### config.mk
export PLATFORM = asap7
export DESIGN_NAME = targeting_sequencer
export DESIGN_NICKNAME = d
export VERILOG_FILES = /design/src/rtl/targeting_sequencer.sv
export SDC_FILE = /design/constraint.sdc
export NUM_CORES = 1
export LEC_CHECK = 0
export BUFFER_PORTS_ARGS = -buffer_cell BUFx2_ASAP7_75t_R
export CAP_MARGIN = 15
export CORE_AREA = 2 2 6.8 7
export CORNER = WC
export DETAILED_ROUTE_END_ITERATION = 8
export DIE_AREA = 0 0 8.8 9
export GPL_TIMING_DRIVEN = 1
export PLACE_DENSITY = 0.82
export SETUP_SLACK_MARGIN = 40.0
export SYNTH_ARGS = -nofsm -noshare
export SYNTH_HDL_FRONTEND = slang
export SYNTH_SLANG_ARGS = --single-unit
### constraint.sdc
# times in ps, capacitances in fF
create_clock -name clk -period 349 [get_ports clk]
set_input_delay 0 -clock clk [delete_from_list [all_inputs] [get_ports clk]]
set_output_delay 0 -clock clk [all_outputs]
set_load 3 [all_outputs]
### src/rtl/targeting_sequencer.sv
// Lock-sequence FSM (sync run, two-step gate, core window) issuing a one-cycle proton_fire pulse; shot counter built under TARGETING_SHOT_COUNT_EN.
// Outputs registered one edge after the deciding sample; one sample consumed per cycle, no back-pressure.
module targeting_sequencer #(
  parameter int unsigned SENS_W     = 3,
  parameter int unsigned SYNC_CODE  = 7,
  parameter int unsigned SYNC_LEN   = 2,
  parameter int unsigned GATE_A     = 1,
  parameter int unsigned GATE_B     = 2,
  parameter int unsigned CORE_CODE  = 4,
  parameter int unsigned ABORT_CODE = 5,
  parameter int unsigned WINDOW_LEN = 4,
  parameter int unsigned CORE_HITS  = 2,
  parameter int unsigned COOLDOWN   = 0
) (
  input  logic              clk,
  input  logic              rst,
  input  logic [SENS_W-1:0] sensor_in,
  input  logic              arm_en,
  output logic              proton_fire,
  output logic              abort_flag,
  output logic [2:0]        state_o,
  output logic [7:0]        shot_count
);

  localparam int unsigned SC_W = $clog2(SYNC_LEN + 2);
  localparam int unsigned T_W  = $clog2(WINDOW_LEN + 1);
  localparam int unsigned H_W  = $clog2(CORE_HITS + 1);
  localparam int unsigned CD_W = (COOLDOWN > 1) ? $clog2(COOLDOWN) : 1;

  localparam logic [SC_W-1:0]   SYNC_LEN_C = SC_W'(SYNC_LEN);
  localparam logic [SC_W-1:0]   SYNC_SAT_C = SC_W'(SYNC_LEN + 1);
  localparam logic [T_W-1:0]    T_LAST_C   = T_W'(WINDOW_LEN);
  localparam logic [H_W-1:0]    HITS_C     = H_W'(CORE_HITS);
  localparam logic [CD_W-1:0]   CD_LAST_C  = CD_W'((COOLDOWN > 0) ? COOLDOWN - 1 : 0);
  localparam logic [SENS_W-1:0] SYNC_C     = SENS_W'(SYNC_CODE);
  localparam logic [SENS_W-1:0] GATE_A_C   = SENS_W'(GATE_A);
  localparam logic [SENS_W-1:0] GATE_B_C   = SENS_W'(GATE_B);
  localparam logic [SENS_W-1:0] CORE_C     = SENS_W'(CORE_CODE);
  localparam logic [SENS_W-1:0] ABORT_C    = SENS_W'(ABORT_CODE);

  typedef enum logic [2:0] {
    IDLE   = 3'd0,
    SYNC   = 3'd1,
    GATE   = 3'd2,
    WINDOW = 3'd3,
    COOL   = 3'd4
  } state_t;

  state_t          state_q, state_d;
  logic [SC_W-1:0] sync_cnt_q, sync_cnt_d;
  logic [T_W-1:0]  t_q, t_d, t_n;
  logic [H_W-1:0]  hit_cnt_q, hit_cnt_d, hit_n;
  logic [CD_W-1:0] cool_cnt_q, cool_cnt_d;
  logic            fire_q, fire_d;
  logic            abort_q, abort_d;

  logic is_sync, is_gate_a, is_gate_b, is_core, is_abort;

  assign is_sync   = (sensor_in == SYNC_C);
  assign is_gate_a = (sensor_in == GATE_A_C);
  assign is_gate_b = (sensor_in == GATE_B_C);
  assign is_core   = (sensor_in == CORE_C);
  assign is_abort  = (sensor_in == ABORT_C);

  always_comb begin
    state_d    = state_q;
    sync_cnt_d = sync_cnt_q;
    t_d        = t_q;
    hit_cnt_d  = hit_cnt_q;
    cool_cnt_d = cool_cnt_q;
    fire_d     = 1'b0;
    abort_d    = 1'b0;
    t_n        = t_q + 1'b1;
    hit_n      = hit_cnt_q + H_W'(is_core);

    if (!arm_en) begin
      state_d    = IDLE;
      sync_cnt_d = '0;
      t_d        = '0;
      hit_cnt_d  = '0;
      cool_cnt_d = '0;
    end else begin
      case (state_q)
        IDLE: begin
          if (is_sync) begin
            state_d    = SYNC;
            sync_cnt_d = SC_W'(1);
          end
        end

        SYNC: begin
          if (is_sync) begin
            if (sync_cnt_q != SYNC_SAT_C) sync_cnt_d = sync_cnt_q + 1'b1;
          end else if (is_gate_a && (sync_cnt_q == SYNC_LEN_C)) begin
            state_d    = GATE;
            sync_cnt_d = '0;
          end else begin
            // A short or over-long run followed by GATE_A also lands here.
            state_d    = IDLE;
            sync_cnt_d = '0;
          end
        end

        GATE: begin
          if (is_gate_b) begin
            state_d   = WINDOW;
            t_d       = '0;
            hit_cnt_d = '0;
          end else if (is_abort) begin
            state_d = IDLE;
            abort_d = 1'b1;
          end else if (is_sync) begin
            state_d    = SYNC;
            sync_cnt_d = SC_W'(1);
          end else begin
            state_d = IDLE;
          end
        end

        WINDOW: begin
          if (is_abort) begin
            state_d   = IDLE;
            abort_d   = 1'b1;
            t_d       = '0;
            hit_cnt_d = '0;
          end else if (hit_n == HITS_C) begin
            // A hit on the last window sample still fires.
            fire_d     = 1'b1;
            state_d    = (COOLDOWN > 0) ? COOL : IDLE;
            t_d        = '0;
            hit_cnt_d  = '0;
            cool_cnt_d = '0;
          end else if (t_n == T_LAST_C) begin
            state_d   = IDLE;
            t_d       = '0;
            hit_cnt_d = '0;
          end else begin
            t_d       = t_n;
            hit_cnt_d = hit_n;
          end
        end

        COOL: begin
          if (cool_cnt_q == CD_LAST_C) begin
            state_d    = IDLE;
            cool_cnt_d = '0;
          end else begin
            cool_cnt_d = cool_cnt_q + 1'b1;
          end
        end

        default: begin
          state_d = IDLE;
        end
      endcase
    end
  end

  always_ff @(posedge clk) begin
    if (rst) begin
      state_q    <= IDLE;
      sync_cnt_q <= '0;
      t_q        <= '0;
      hit_cnt_q  <= '0;
      cool_cnt_q <= '0;
      fire_q     <= 1'b0;
      abort_q    <= 1'b0;
    end else begin
      state_q    <= state_d;
      sync_cnt_q <= sync_cnt_d;
      t_q        <= t_d;
      hit_cnt_q  <= hit_cnt_d;
      cool_cnt_q <= cool_cnt_d;
      fire_q     <= fire_d;
      abort_q    <= abort_d;
    end
  end

  assign proton_fire = fire_q;
  assign abort_flag  = abort_q;
  assign state_o     = state_q;

`ifdef TARGETING_SHOT_COUNT_EN
  logic [7:0] shot_q;

  always_ff @(posedge clk) begin
    if (rst) begin
      shot_q <= '0;
    end else if (fire_d && (shot_q != 8'hFF)) begin
      shot_q <= shot_q + 8'd1;
    end
  end

  assign shot_count = shot_q;
`else
  assign shot_count = '0;
`endif

endmodule

### asap7_excerpts/config.mk
# Some lines of asap7/config.mk
# The design's config.mk overrides what is set with ?=.
export DONT_USE_CELLS          = *x1p*_ASAP7* *xp*_ASAP7*
export DONT_USE_CELLS          += SDF* ICG*
export IO_PLACER_H             ?= M4
export IO_PLACER_V             ?= M5
export MIN_ROUTING_LAYER       ?= M2
export MIN_CLK_ROUTING_LAYER   ?= M4
export MAX_ROUTING_LAYER       ?= M7
### asap7_excerpts/tech.lef
# Some lines of asap7/lef/asap7_tech_1x_201209.lef
LAYER M2
  TYPE ROUTING ;
  DIRECTION HORIZONTAL ;
  WIDTH 0.018 ;
  PITCH 0.045 0.036 ;
END M2
LAYER M3
  TYPE ROUTING ;
  DIRECTION VERTICAL ;
  PITCH 0.036 ;
  WIDTH 0.018 ;
END M3
LAYER M4
  TYPE ROUTING ;
  DIRECTION HORIZONTAL ;
  PITCH 0.048 ;
  WIDTH 0.024 ;
END M4
LAYER M5
  TYPE ROUTING ;
  DIRECTION VERTICAL ;
  PITCH 0.048 ;
  WIDTH 0.024 ;
END M5
LAYER M6
  TYPE ROUTING ;
  DIRECTION HORIZONTAL ;
  PITCH 0.064 ;
  WIDTH 0.032 ;
END M6
LAYER M7
  TYPE ROUTING ;
  DIRECTION VERTICAL ;
  PITCH 0.064 ;
  WIDTH 0.032 ;
  TYPE ROUTING ;
  DIRECTION VERTICAL ;
END M7
# Some lines of asap7/lef/asap7sc7p5t_28_R_1x_220121a.lef
SITE asap7sc7p5t
  CLASS CORE ;
  SIZE 0.054 BY 0.270 ;
END asap7sc7p5t
### asap7_excerpts/setRC.tcl
# Some lines of asap7/setRC.tcl
# kohm/um and fF/um, for estimates until the routed wires are extracted.
set_layer_rc -layer M2 -resistance 4.62311E-02 -capacitance 1.84542E-01
set_layer_rc -layer M3 -resistance 3.63251E-02 -capacitance 1.53955E-01
set_layer_rc -layer M4 -resistance 2.03083E-02 -capacitance 1.89434E-01
set_layer_rc -layer M5 -resistance 1.93005E-02 -capacitance 1.71593E-01
set_layer_rc -layer M6 -resistance 1.18619E-02 -capacitance 1.76146E-01
set_layer_rc -layer M7 -resistance 1.25311E-02 -capacitance 1.47030E-01
set_wire_rc -signal -resistance 3.23151E-02 -capacitance 1.73323E-01
set_wire_rc -clock -resistance 5.13971E-02 -capacitance 1.44549E-01
### asap7_excerpts/cells.lib
/* Parts of the Liberty data used for synthesis and timing (excerpt, values as in the source).
   Cells: for some kinds of gate, the type with the most total area after synthesis of run 1. It
   also covers part of the worst setup path after layout of run 1. Delay tables are given for some
   arcs of that path. Of an arc's conditions, only those that set its delay on the path are kept.
   Units and nominal conditions, the same in each file, are given once. Everything else is left out.
   */
/* asap7/lib/NLDM/asap7sc7p5t_INVBUF_RVT_SS_nldm_220122.lib.gz */
library (asap7sc7p5t_INVBUF_RVT_SS_nldm_211120) {
  delay_model : table_lookup;
  capacitive_load_unit (1,ff);
  leakage_power_unit : "1pW";
  time_unit : "1ps";
  voltage_unit : "1V";
  nom_temperature : 100;
  nom_voltage : 0.63;
  operating_conditions (PVT_0P63V_100C) {
    process : 1;
    temperature : 100;
    voltage : 0.63;
  }
  cell (BUFx2_ASAP7_75t_R) {
    area : 0.0729;
    leakage_power () {
      value : 1885.9;
    }
    pin (Y) {
      direction : output;
      function : "A";
      max_capacitance : 92.16;
    }
    pin (A) {
      direction : input;
      capacitance : 0.5065;
    }
  }
}
/* asap7/lib/NLDM/asap7sc7p5t_OA_RVT_SS_nldm_211120.lib.gz */
library (asap7sc7p5t_OA_RVT_SS_nldm_211120) {
  lu_table_template (delay_template_7x7_x1) {
    variable_1 : input_net_transition;
    variable_2 : total_output_net_capacitance;
  }
  cell (OA211x2_ASAP7_75t_R) {
    area : 0.11664;
    pin (Y) {
      direction : output;
      function : "(A1 * B * C) + (A2 * B * C)";
      max_capacitance : 92.16;
      timing () {
        related_pin : "B";
        timing_sense : positive_unate;
        timing_type : combinational;
        when : "(A1 * A2 * C)";
        cell_fall (delay_template_7x7_x1) {
          index_1 ("5, 10, 20, 40, 80, 160, 320");
          index_2 ("1.44, 2.88, 5.76, 11.52, 23.04, 46.08, 92.16");
          values ( \
            "52.6754, 58.8834, 68.6641, 84.8274, 114.046, 170.411, 282.341", \
            "54.3689, 60.5942, 70.3764, 86.6268, 115.854, 172.225, 284.156", \
            "57.5715, 63.7942, 73.5612, 89.8033, 119.07, 175.448, 287.356", \
            "64.5959, 70.8144, 80.6286, 96.8584, 126.142, 182.533, 294.458", \
            "79.7972, 85.8514, 95.6142, 111.83, 141.093, 197.478, 309.389", \
            "105.545, 112.206, 122.343, 138.857, 168.102, 224.511, 336.308", \
            "141.372, 148.87, 160.256, 177.742, 207.79, 264.297, 376.009" \
          );
        }
      }
    }
    pin (A1) {
      direction : input;
      capacitance : 0.452518;
    }
    pin (A2) {
      direction : input;
      capacitance : 0.481403;
    }
    pin (B) {
      direction : input;
      capacitance : 0.364942;
    }
    pin (C) {
      direction : input;
      capacitance : 0.375156;
    }
  }
}
/* asap7/lib/NLDM/asap7sc7p5t_SEQ_RVT_SS_nldm_220123.lib */
library (asap7sc7p5t_SEQ_RVT_SS_nldm_220123) {
  cell (DFFHQNx1_ASAP7_75t_R) {
    area : 0.2916;
    leakage_power () {
      value : 3148.24;
    }
    pin (QN) {
      direction : output;
      function : "IQN";
      max_capacitance : 46.08;
    }
    pin (CLK) {
      direction : input;
      capacitance : 0.446638;
    }
    pin (D) {
      direction : input;
      capacitance : 0.524726;
    }
    ff (IQN,IQNN) {
      clocked_on : "CLK";
      next_state : "!D";
    }
  }
}
/* asap7/lib/NLDM/asap7sc7p5t_SIMPLE_RVT_SS_nldm_211120.lib.gz */
library (asap7sc7p5t_SIMPLE_RVT_SS_nldm_211120) {
  lu_table_template (delay_template_7x7_x1) {
    variable_1 : input_net_transition;
    variable_2 : total_output_net_capacitance;
  }
  cell (AND3x1_ASAP7_75t_R) {
    area : 0.08748;
    leakage_power () {
      value : 1507.8;
    }
    pin (Y) {
      direction : output;
      function : "(A * B * C)";
      max_capacitance : 46.08;
    }
    pin (A) {
      direction : input;
      capacitance : 0.548668;
    }
    pin (B) {
      direction : input;
      capacitance : 0.511133;
    }
    pin (C) {
      direction : input;
      capacitance : 0.510343;
    }
  }
  cell (NOR2x2_ASAP7_75t_R) {
    area : 0.1458;
    pin (Y) {
      direction : output;
      function : "(!A * !B)";
      max_capacitance : 92.16;
      timing () {
        related_pin : "A";
        timing_sense : negative_unate;
        timing_type : combinational;
        cell_fall (delay_template_7x7_x1) {
          index_1 ("5, 10, 20, 40, 80, 160, 320");
          index_2 ("1.44, 2.88, 5.76, 11.52, 23.04, 46.08, 92.16");
          values ( \
            "11.87, 15.5269, 22.6704, 36.7496, 64.7385, 120.591, 232.216", \
            "13.6307, 17.3218, 24.4752, 38.583, 66.4719, 122.514, 233.964", \
            "17.3394, 21.0261, 28.1682, 42.2903, 70.3239, 126.044, 237.526", \
            "23.4837, 28.217, 35.8655, 49.7861, 77.8658, 133.561, 245", \
            "32.3433, 38.6908, 49.063, 65.4783, 93.3332, 148.762, 260.024", \
            "44.9581, 53.5705, 68.2918, 90.2638, 124.331, 180.395, 291.219", \
            "63.4885, 75.2719, 95.1089, 125.308, 172.747, 242.665, 354.188" \
          );
        }
      }
    }
    pin (A) {
      direction : input;
      capacitance : 1.81013;
    }
    pin (B) {
      direction : input;
      capacitance : 1.92722;
    }
  }
}
## Word level (Yosys, flattened, before mapping)

Cells that the tools add are included.

| storage, ports and cells | value |
|---|---|
| bits of input ports | 6 |
| bits in registers | 13 |
| bits in writable memories | 0 |
| bits in read-only memories | 0 |
| latch bits | 0 |
| memories kept | 0 |
| output and inout port bits | 13 |

| cells by class | value |
|---|---|
| bitwise gates (word level) | 2 |
| divide/modulo/power cells | 0 |
| order comparisons | 0 |
| shift operators | 0 |
| add/sub/neg operators | 4 |
| muxes and demuxes | 35 |
| reductions and logical operators | 11 |
| eq/ne operators | 23 |
| multiply operators | 0 |

Operator list:

| cell | count |
|---|---|
| 2-to-1 mux 3 bit | 10 |
| 2-to-1 mux 2 bit | 11 |
| inequality test 2 bit (second input constant) | 9 |
| equality test 3 bit (second input constant) | 5 |
| case mux 3 bit (5 select lines) | 1 |
| equality test 3 x 2 -> 1 bit (second input constant) | 3 |
| 2-to-1 mux 1 bit | 8 |
| AND reduction 4 bit | 2 |
| equality test 3 x 1 -> 1 bit (second input constant) | 2 |
| case mux 2 bit (3 select lines) | 1 |
| case mux 3 bit (2 select lines) | 1 |
| equality test 2 bit (second input constant) | 2 |
| inequality test 4 bit (second input constant) | 1 |
| case mux 1 bit (2 select lines) | 2 |
| case mux 2 bit (2 select lines) | 1 |
| nonzero test 2 bit | 2 |
| OR reduction 4 bit | 1 |
| adder 3 x 1 -> 3 bit (second input constant) | 1 |
| logical NOT 3 bit | 1 |
| inequality test 3 bit (second input constant) | 1 |
| AND reduction 3 bit | 1 |
| nonzero test 3 bit | 1 |
| adder 2 x 1 -> 2 bit | 1 |
| adder 2 x 1 -> 2 bit (second input constant) | 1 |
| 5 further kinds | 6 |

## Logic depth before layout (Yosys ltp)

Gate-level depths: netlist of run 1.

| logic depth | value |
|---|---|
| depth after elaboration | 6 |
| gate-level depth with buffers | 7 |
| mapped depth without buffers | 5 |

## Least setup slack after synthesis of run 1

OpenSTA, ideal clock, no wires.

| path | value |
|---|---|
| path kind | register -> register |
| start | register state_q[1], in the netlist state_o[1] |
| end | register t_q[0] |
| library setup time | 7.9 ps |
| buffers on the path | 1 |
| arrival time | 361.2 ps |
| slack | -20.2 ps |
| cell stages (with the launch flop) | 7 |
| cell sequence | DFFHQNx1 NOR2x2 OA31x2 OA211x2 OR2x2 OA211x2 BUFx6f |

| on the way | value |
|---|---|
| cells in the longest elaborated chain, start to end | 3 |
| elaborated cells between the ends (all ways) | 6 |
| classes of those cells | eq/ne: 3; mux: 1; reduce/logical: 2 |

Ends and longest elaborated chain:

| item | line | text |
|---|---|---|
| start: declaration | 49 | `state_t state_q, state_d;` |
| start signal: assignment | 169 | `state_q <= state_d;` |
| equality test 3 x 2 -> 1 bit | 83 | `case (state_q)` |
| inequality test 2 bit (no source line) or nonzero test 2 bit (tied branches) | n/a |  |
| AND reduction 2 bit (no source line) | n/a |  |
| end signal: assignment | 171 | `t_q <= t_d;` |
| end: declaration | 51 | `logic [T_W-1:0] t_q, t_d, t_n;` |

Several ways; a longest one is shown, not always the timed one.
A chain may end at the register's enable or synchronous reset.

## Worst setup path in the final report of run 1

Ends and elaborated chain as after synthesis.

## The excerpt's cells in the synthesized netlist of run 1

Instances and area:

| cell type | count | area (µm²) |
|---|---|---|
| DFFHQNx1 | 11 | 3.208 |
| BUFx2 | 11 | 0.802 |
| AND3x1 | 8 | 0.700 |
| OA211x2 | 3 | 0.350 |
| NOR2x2 | 1 | 0.146 |
| other types (20) | 56 | 5.074 |
| total | 90 | 10.279 |

## Slew, load and delay along the final worst setup path of run 1

With extracted wires. A load is pins plus wire; the timer also models wire resistance, so a delay can differ from the table's value at that load.

| launch | value |
|---|---|
| path kind | register -> register |
| launch clock arrival | 60.8 ps |

Arcs:

| cell type | pins | edge in and out | input wire delay (ps) | input slew (ps) | load (fF) | cell delay (ps) | output arrival (ps) |
|---|---|---|---|---|---|---|---|
| DFFHQNx1 | CLK->QN | rise->rise | 0.0 | 33.6 | 2.61 | 96.7 | 157.5 |
| NOR2x2 | A->Y | rise->fall | 0.2 | 55.6 | 1.16 | 25.9 | 183.6 |
| OA31x2 | B1->Y | fall->fall | 0.1 | 23.6 | 1.10 | 45.6 | 229.2 |
| OA211x2 | B->Y | fall->fall | 0.0 | 18.5 | 2.41 | 61.2 | 290.4 |
| OR2x2 | B->Y | fall->fall | 0.3 | 29.5 | 0.45 | 38.2 | 328.9 |
| OA211x2 | B->Y | fall->fall | 0.0 | 12.7 | 0.57 | 51.5 | 380.4 |

| end of the path | value |
|---|---|
| arrival time | 380.5 ps |
| required time | 405.3 ps |
| slack | 24.9 ps |

==> results of run 1 <==
==> how the worst max path moves through the flow <==
stage | start | to | slack (ps) | depth (start not counted)
floorplan | state_o[1] | t_q[0] | -13 | 6
global placement | state_o[1] | t_q[0] | 30 | 5
detailed placement | state_o[1] | t_q[0] | 25 | 5
CTS | state_o[1] | t_q[0] | 29 | 5
global route | state_o[1] | t_q[0] | 20 | 5
finish | state_o[1] | t_q[0] | 25 | 5
==> worst register-to-register path, stage by stage (launching register included) <==
cell and delay (ps):
DFFHQNx1 97, NOR2x2 26, OA31x2 46, OA211x2 61, OR2x2 38, OA211x2 52
==> cell usage in the layout, fill, tap and decap left out, types with 2 or more instances in the layout <==
cell      instances
AND2x2            5
OR2x2             2
OA31x2            2
INVx2             2
OA21x2            2
NAND2x1           4
NOR2x1            2
INVx1            14
OR5x1             2
BUFx2            21
AOI21x1           2
OR3x1             4
OR4x1             2
AO32x1            3
OAI21x1           2
TIELOx1           9
DFFHQNx1         11
AND3x1            8
OA211x2           3
==> routing by layer <==
| layer | up-vias | GRT usage, % | wire length [um] |
|---|---|---|---|
| M1 | 316 | - | - |
| M2 | 370 | 6.45 | 71 |
| M3 | 45 | 6.68 | 98 |
| M4 | 9 | 2.41 | 29 |
| M5 | 0 | 1.28 | 6 |
| M6 | 0 | 0 | 0 |
| M7 | - | 0 | 0 |
==> flip-flops by register name, summed over array words and instances, names as in the netlist <==
| name | cells |
|---|---|
| t_q | 3 |
| hit_cnt_q | 2 |
| state_o | 2 |
| sync_cnt_q | 2 |
| abort_flag | 1 |
| proton_fire | 1 |
==> power by group <==
| group | switching [mW] | internal, mW | total [mW] |
|---|---|---|---|
| Clock | 0.0102 | 0.00902 | 0.0192 |
| Sequential | 0.0000663 | 0.0294 | 0.0295 |
| Combinational | 0.00469 | 0.00220 | 0.00701 |
==> logic make-up after synthesis <==
| family | count (synthesis) | share of synthesized area (%) |
|---|---|---|
| flip-flops | 11 | 31.2 |
| XOR/XNOR | 1 | 1.56 |
| AO/OA/AOI/OAI | 17 | 20.7 |
| other | 1 | 0.426 |
| buffers and inverters | 29 | 17.6 |
| AND/OR/NAND/NOR | 31 | 28.5 |
==> timing repair <==
action | 4_1_cts | 5_1_grt
gates resized for setup | 1 | 1
setup endpoints to repair | 4 | 6
pin swaps | 1 | 2
endpoints found under the hold margin | 0 | 1
setup buffers | 5 | 0
hold buffers | 0 | 1
==> cells in the mapped netlist (all sizes together) <==
cell type,instances
AND2,5
AND3,8
AO21,2
AO32,3
AOI21,2
BUF,13
DFFHQN,11
INV,16
NAND2,4
NAND3,1
NOR2,3
OA21,2
OA211,3
OA31,2
OA33,1
OAI21,2
OR2,2
OR3,4
OR4,2
OR5,2
TIELO,1
XNOR2,1
==> per-stage QoR <==
stage               total power [mW]  utilization, %  setup WS, ps  instances
finish                        0.0557            56.1          24.9        140
global route                  0.0574            56.1          19.6        140
CTS                           0.0555            55.6          28.9        139
detailed placement            0.0373            52.5          24.7        130
global placement              0.0372            52.5          30.3        130
floorplan                     0.0368               -         -13.5         98
==> cell type report <==
class                      instances  area [um2]  share of cell area (%)
tap                               34       0.991                    8.20
sequential                        11        3.21                    26.5
timing repair buffer              17        1.24                    10.3
inverter                          16       0.729                    6.03
clock buffer                       4       0.292                    2.41
tie                                9       0.394                    3.26
multi-input combinational         49        5.23                    43.3
==> flow_summary.json, run 1 <==
{
  "status": "complete, no violations",
  "hold_class": "in2reg",
  "p_leak_nw": 145,
  "start_kind": "register",
  "synth_area_leaders": "DFFHQNx1, BUFx2, AND3x1, INVx1, AND2x2",
  "crit_chain": "NOR2x2 -> OA31x2 -> OA211x2 -> OR2x2 -> OA211x2",
  "holdPathStages": 3,
  "fp-row-count": 17,
  "fmax_ghz": 3.09,
  "finalSetupViolations": 0,
  "vias": 740,
  "reg2reg_slack_ps": 25,
  "syn-cell-area_um2": 10.3,
  "worst_hold_slack_ps": 1.94,
  "die_w_um": 8.80,
  "syn2layout_area_growth_pct": 17.6,
  "syn_inst": 90,
  "drt_iter0_drc": 22,
  "die_area_um2": 79.2,
  "worstPathArrival_ps": 380,
  "hp-start": "arm_en",
  "clk_pin_slew_worst_paths_ps": 34,
  "ios": 19,
  "yosys.area.top_type_share_pct": 31.2,
  "reg2reg_to": "t_q[0]",
  "path_class": "reg2reg",
  "slew_violations": 0,
  "die_h_um": 9,
  "finalSetupTns_ps": 0,
  "gp_congestion": 0.504,
  "relSlewSlack_pct": 74.0,
  "ir_worst_vdd_uv": 1740,
  "hold_violations": 0,
  "fillers": 127,
  "drcViolationCount": 0,
  "r2r_cells": 5,
  "avgViaCountPerCell": 5.29,
  "hold_path_end": "state_o[1]",
  "grt_first_pass_wirelength_um": 344,
  "crit_family": "compound AO/OA/AOI/OAI gates",
  "cts-root-buf": "BUFx2",
  "final.period_utilization_pct": 92.9,
  "drive_gt1_share_pct": 38.7,
  "cap_violations": 0,
  "cts_buffers": 3,
  "final_nets": 113,
  "clock-sinks": 11,
  "cp_num_buf_inv": 0,
  "grt_max_degree": 7,
  "drt_first_pass_iters": 3,
  "yosys_warnings": 1,
  "antenna_cells": 0,
  "yosysTopAreaCell": "DFFHQNx1",
  "htreeDepth": 1,
  "cp_common_cell": "OA211x2",
  "skew_ps": 4.13,
  "grt_overflow_total": 0,
  "pwr_density_cell_nw_per_um2": 4610,
  "rsz0062_at_grt": "yes",
  "clock_latency_ps": 61,
  "coreArea_um2": 21.6,
  "grt_pass1_vias": 759,
  "placed_cell_area_um2": 11.3,
  "slowest_delay_ps": 97,
  "hpwl_um": 164,
  "stdcell_area_um2": 12.1,
  "period_minus_slack_ps": 324,
  "cts_buffer_depth": 2,
  "critPathSlowestCell": "DFFHQNx1",
  "tightest_slew_ps": 83.3,
  "cp-end-kind": "register",
  "start_util_pct": 47.7,
  "post_synth_num_cell_types": 25,
  "ys_seq_area_share_pct": 31.2,
  "wl_um": 205,
  "r2r_start": "state_o[1]",
  "ys_seq_elements": 11,
  "port_buffers": 9,
  "ant_nets": 0,
  "cp_max_fo": 4,
  "grtUsageTotal_pct": 3.44,
  "wl_per_cell_um": 1.46,
  "synth.avg_cell_area_um2": 0.114,
  "cts_tree": "built",
  "cp.required_ps": 405
}
(Power assumes the default switching activity.)
==> run 2, diff against run 1 <==
--- a/config.mk
+++ b/config.mk
@@ -7,13 +7,15 @@
 export LEC_CHECK = 0
 export BUFFER_PORTS_ARGS = -buffer_cell BUFx2_ASAP7_75t_R
 export CAP_MARGIN = 15
-export CORE_AREA = 2 2 6.8 7
+export CORE_AREA = 2 2 6.7 6.9
 export CORNER = WC
+export CTS_BUF_LIST = BUFx2_ASAP7_75t_R
 export DETAILED_ROUTE_END_ITERATION = 8
-export DIE_AREA = 0 0 8.8 9
+export DIE_AREA = 0 0 8.7 8.9
 export GPL_TIMING_DRIVEN = 1
-export PLACE_DENSITY = 0.82
+export PLACE_DENSITY = 0.85
 export SETUP_SLACK_MARGIN = 40.0
+export SKIP_LAST_GASP = 1
 export SYNTH_ARGS = -nofsm -noshare
 export SYNTH_HDL_FRONTEND = slang
 export SYNTH_SLANG_ARGS = --single-unit
==> flow_summary.json, run 2 (synthesized netlist as in run 1, its figures left out) <==
{
  "syn2layout_area_growth_pct": 18.3,
  "drcViolationCount": 0,
  "cp_common_cell": "OA211x2",
  "cts_buffers": 3,
  "r2r_cells": 5,
  "coreArea_um2": 21.3,
  "fillers": 101,
  "grt_first_pass_wirelength_um": 338,
  "avgViaCountPerCell": 5.47,
  "place_inst": 130,
  "cts_buffer_depth": 2,
  "antenna_cells": 0,
  "cts-root-buf": "BUFx2",
  "fmax_ghz": 3.04,
  "ios": 19,
  "crit_chain": "NOR2x2 -> OA31x2 -> OA211x2 -> OR2x2 -> OA211x2",
  "cp.required_ps": 405,
  "grt_max_degree": 7,
  "wl_per_cell_um": 1.43,
  "pwr_density_cell_nw_per_um2": 4590,
  "layout_commonest_cell": "BUFx2",
  "worstPathArrival_ps": 385,
  "p_leak_nw": 147,
  "largest_register_ffs": 3,
  "grt_overflow_total": 0,
  "finalSetupTns_ps": 0,
  "fp-row-count": 17,
  "hpwl_um": 154,
  "drt_iter0_drc": 24,
  "holdPathStages": 4,
  "ir_worst_vdd_uv": 1680,
  "cap_violations": 0,
  "clock-sinks": 11,
  "utilization_pct": 57.0,
  "stdcell_count": 141,
  "path_class": "reg2reg",
  "ant_nets": 0,
  "clk_pin_slew_worst_paths_ps": 35,
  "htreeDepth": 1,
  "reg2reg_slack_ps": 20,
  "cts_tree": "built",
  "hold_path_end": "state_o[1]",
  "drive_gt1_share_pct": 38.3,
  "tightest_slew_ps": 81.8,
  "skew_ps": 5.41,
  "slowest_delay_ps": 98,
  "hold_violations": 0,
  "die_h_um": 8.90,
  "start_kind": "register",
  "reg2reg_to": "t_q[0]",
  "grtUsageTotal_pct": 3.36,
  "critPathSlowestCell": "DFFHQNx1",
  "start_util_pct": 48.2,
  "vias": 771,
  "slew_violations": 0,
  "gp_congestion": 0.481,
  "clock_latency_ps": 62,
  "power_uw": 55.8,
  "wl_um": 202,
  "r2r_start": "state_o[0]",
  "finalSetupViolations": 0,
  "largest_register": "t_q",
  "relSlewSlack_pct": 74.4,
  "rsz0062_at_grt": "yes",
  "die_area_um2": 77.4,
  "hold_class": "in2reg",
  "grt_pass1_vias": 721,
  "period_minus_slack_ps": 329,
  "drt_first_pass_iters": 2,
  "port_buffers": 9,
  "worst_hold_slack_ps": 2.66,
  "final_cell_mix": "BUFx2, INVx1, DFFHQNx1, TIELOx1, AND3x1",
  "cp-end-kind": "register",
  "die_w_um": 8.70,
  "final_nets": 114,
  "status": "complete, no violations",
  "cp_max_fo": 4,
  "hp-start": "sensor_in[0]",
  "final.period_utilization_pct": 94.3
}
run 2: layout make-up:
type	instances	area [um2]	area share [%]
clock buffer	4	0.292	2.40
inverter	16	0.729	6.00
multi-input combinational	49	5.22	42.9
sequential	11	3.21	26.4
tap	34	0.991	8.15
tie	9	0.394	3.24
timing repair buffer	18	1.33	10.9
run 2: worst max-delay path by stage:
stage                     from      to  slack, ps  cells after the start
floorplan           state_o[1]  t_q[0]        -13                      6
global placement    state_o[1]  t_q[0]         25                      5
detailed placement  state_o[1]  t_q[0]         18                      5
CTS                 state_o[1]  t_q[0]         25                      5
global route        state_o[1]  t_q[0]         14                      5
finish              state_o[0]  t_q[0]         20                      5
run 2: per-layer routing:
metal / track usage (%) / vias to the layer above / wire length (um)
M1: - / 318 / -
M2: 6.63 / 391 / 73
M3: 6.28 / 51 / 96
M4: 2.13 / 11 / 25
M5: 1.40 / 0 / 7
M6: 0 / 0 / 0
M7: 0 / - / 0
run 2: repair_timing:
| action | CTS | global route |
|---|---|---|
| pin swaps | 1 | 3 |
| setup buffers | 4 | 2 |
| endpoints found under the setup margin | 5 | 6 |
| hold endpoints to repair | 1 | 0 |
| hold buffers | 1 | 0 |
| gates resized for setup | 0 | 1 |
run 2: worst max-delay path: cells and delay by family (launching register included):
kind,cells,cell delay (ps)
simple gates,2,65
flops,1,98
compound gates,3,159
run 2: power breakdown:
part / leakage [nW] / switching [mW] / internal [mW] / total, mW
clock: 3.77 / 0.0103 / 0.00902 / 0.0193
combinational: 115 / 0.00463 / 0.00220 / 0.00695
sequential: 27.6 / 0.0000701 / 0.0294 / 0.0295
run 2: per-stage QoR:
stage / cell area, um2 / setup slack, ps
floorplan: 10.6 / -13.5
global placement: 11.3 / 24.8
detailed placement: 11.3 / 17.7
CTS: 12.0 / 24.7
global route: 12.2 / 14.4
finish: 12.2 / 19.8
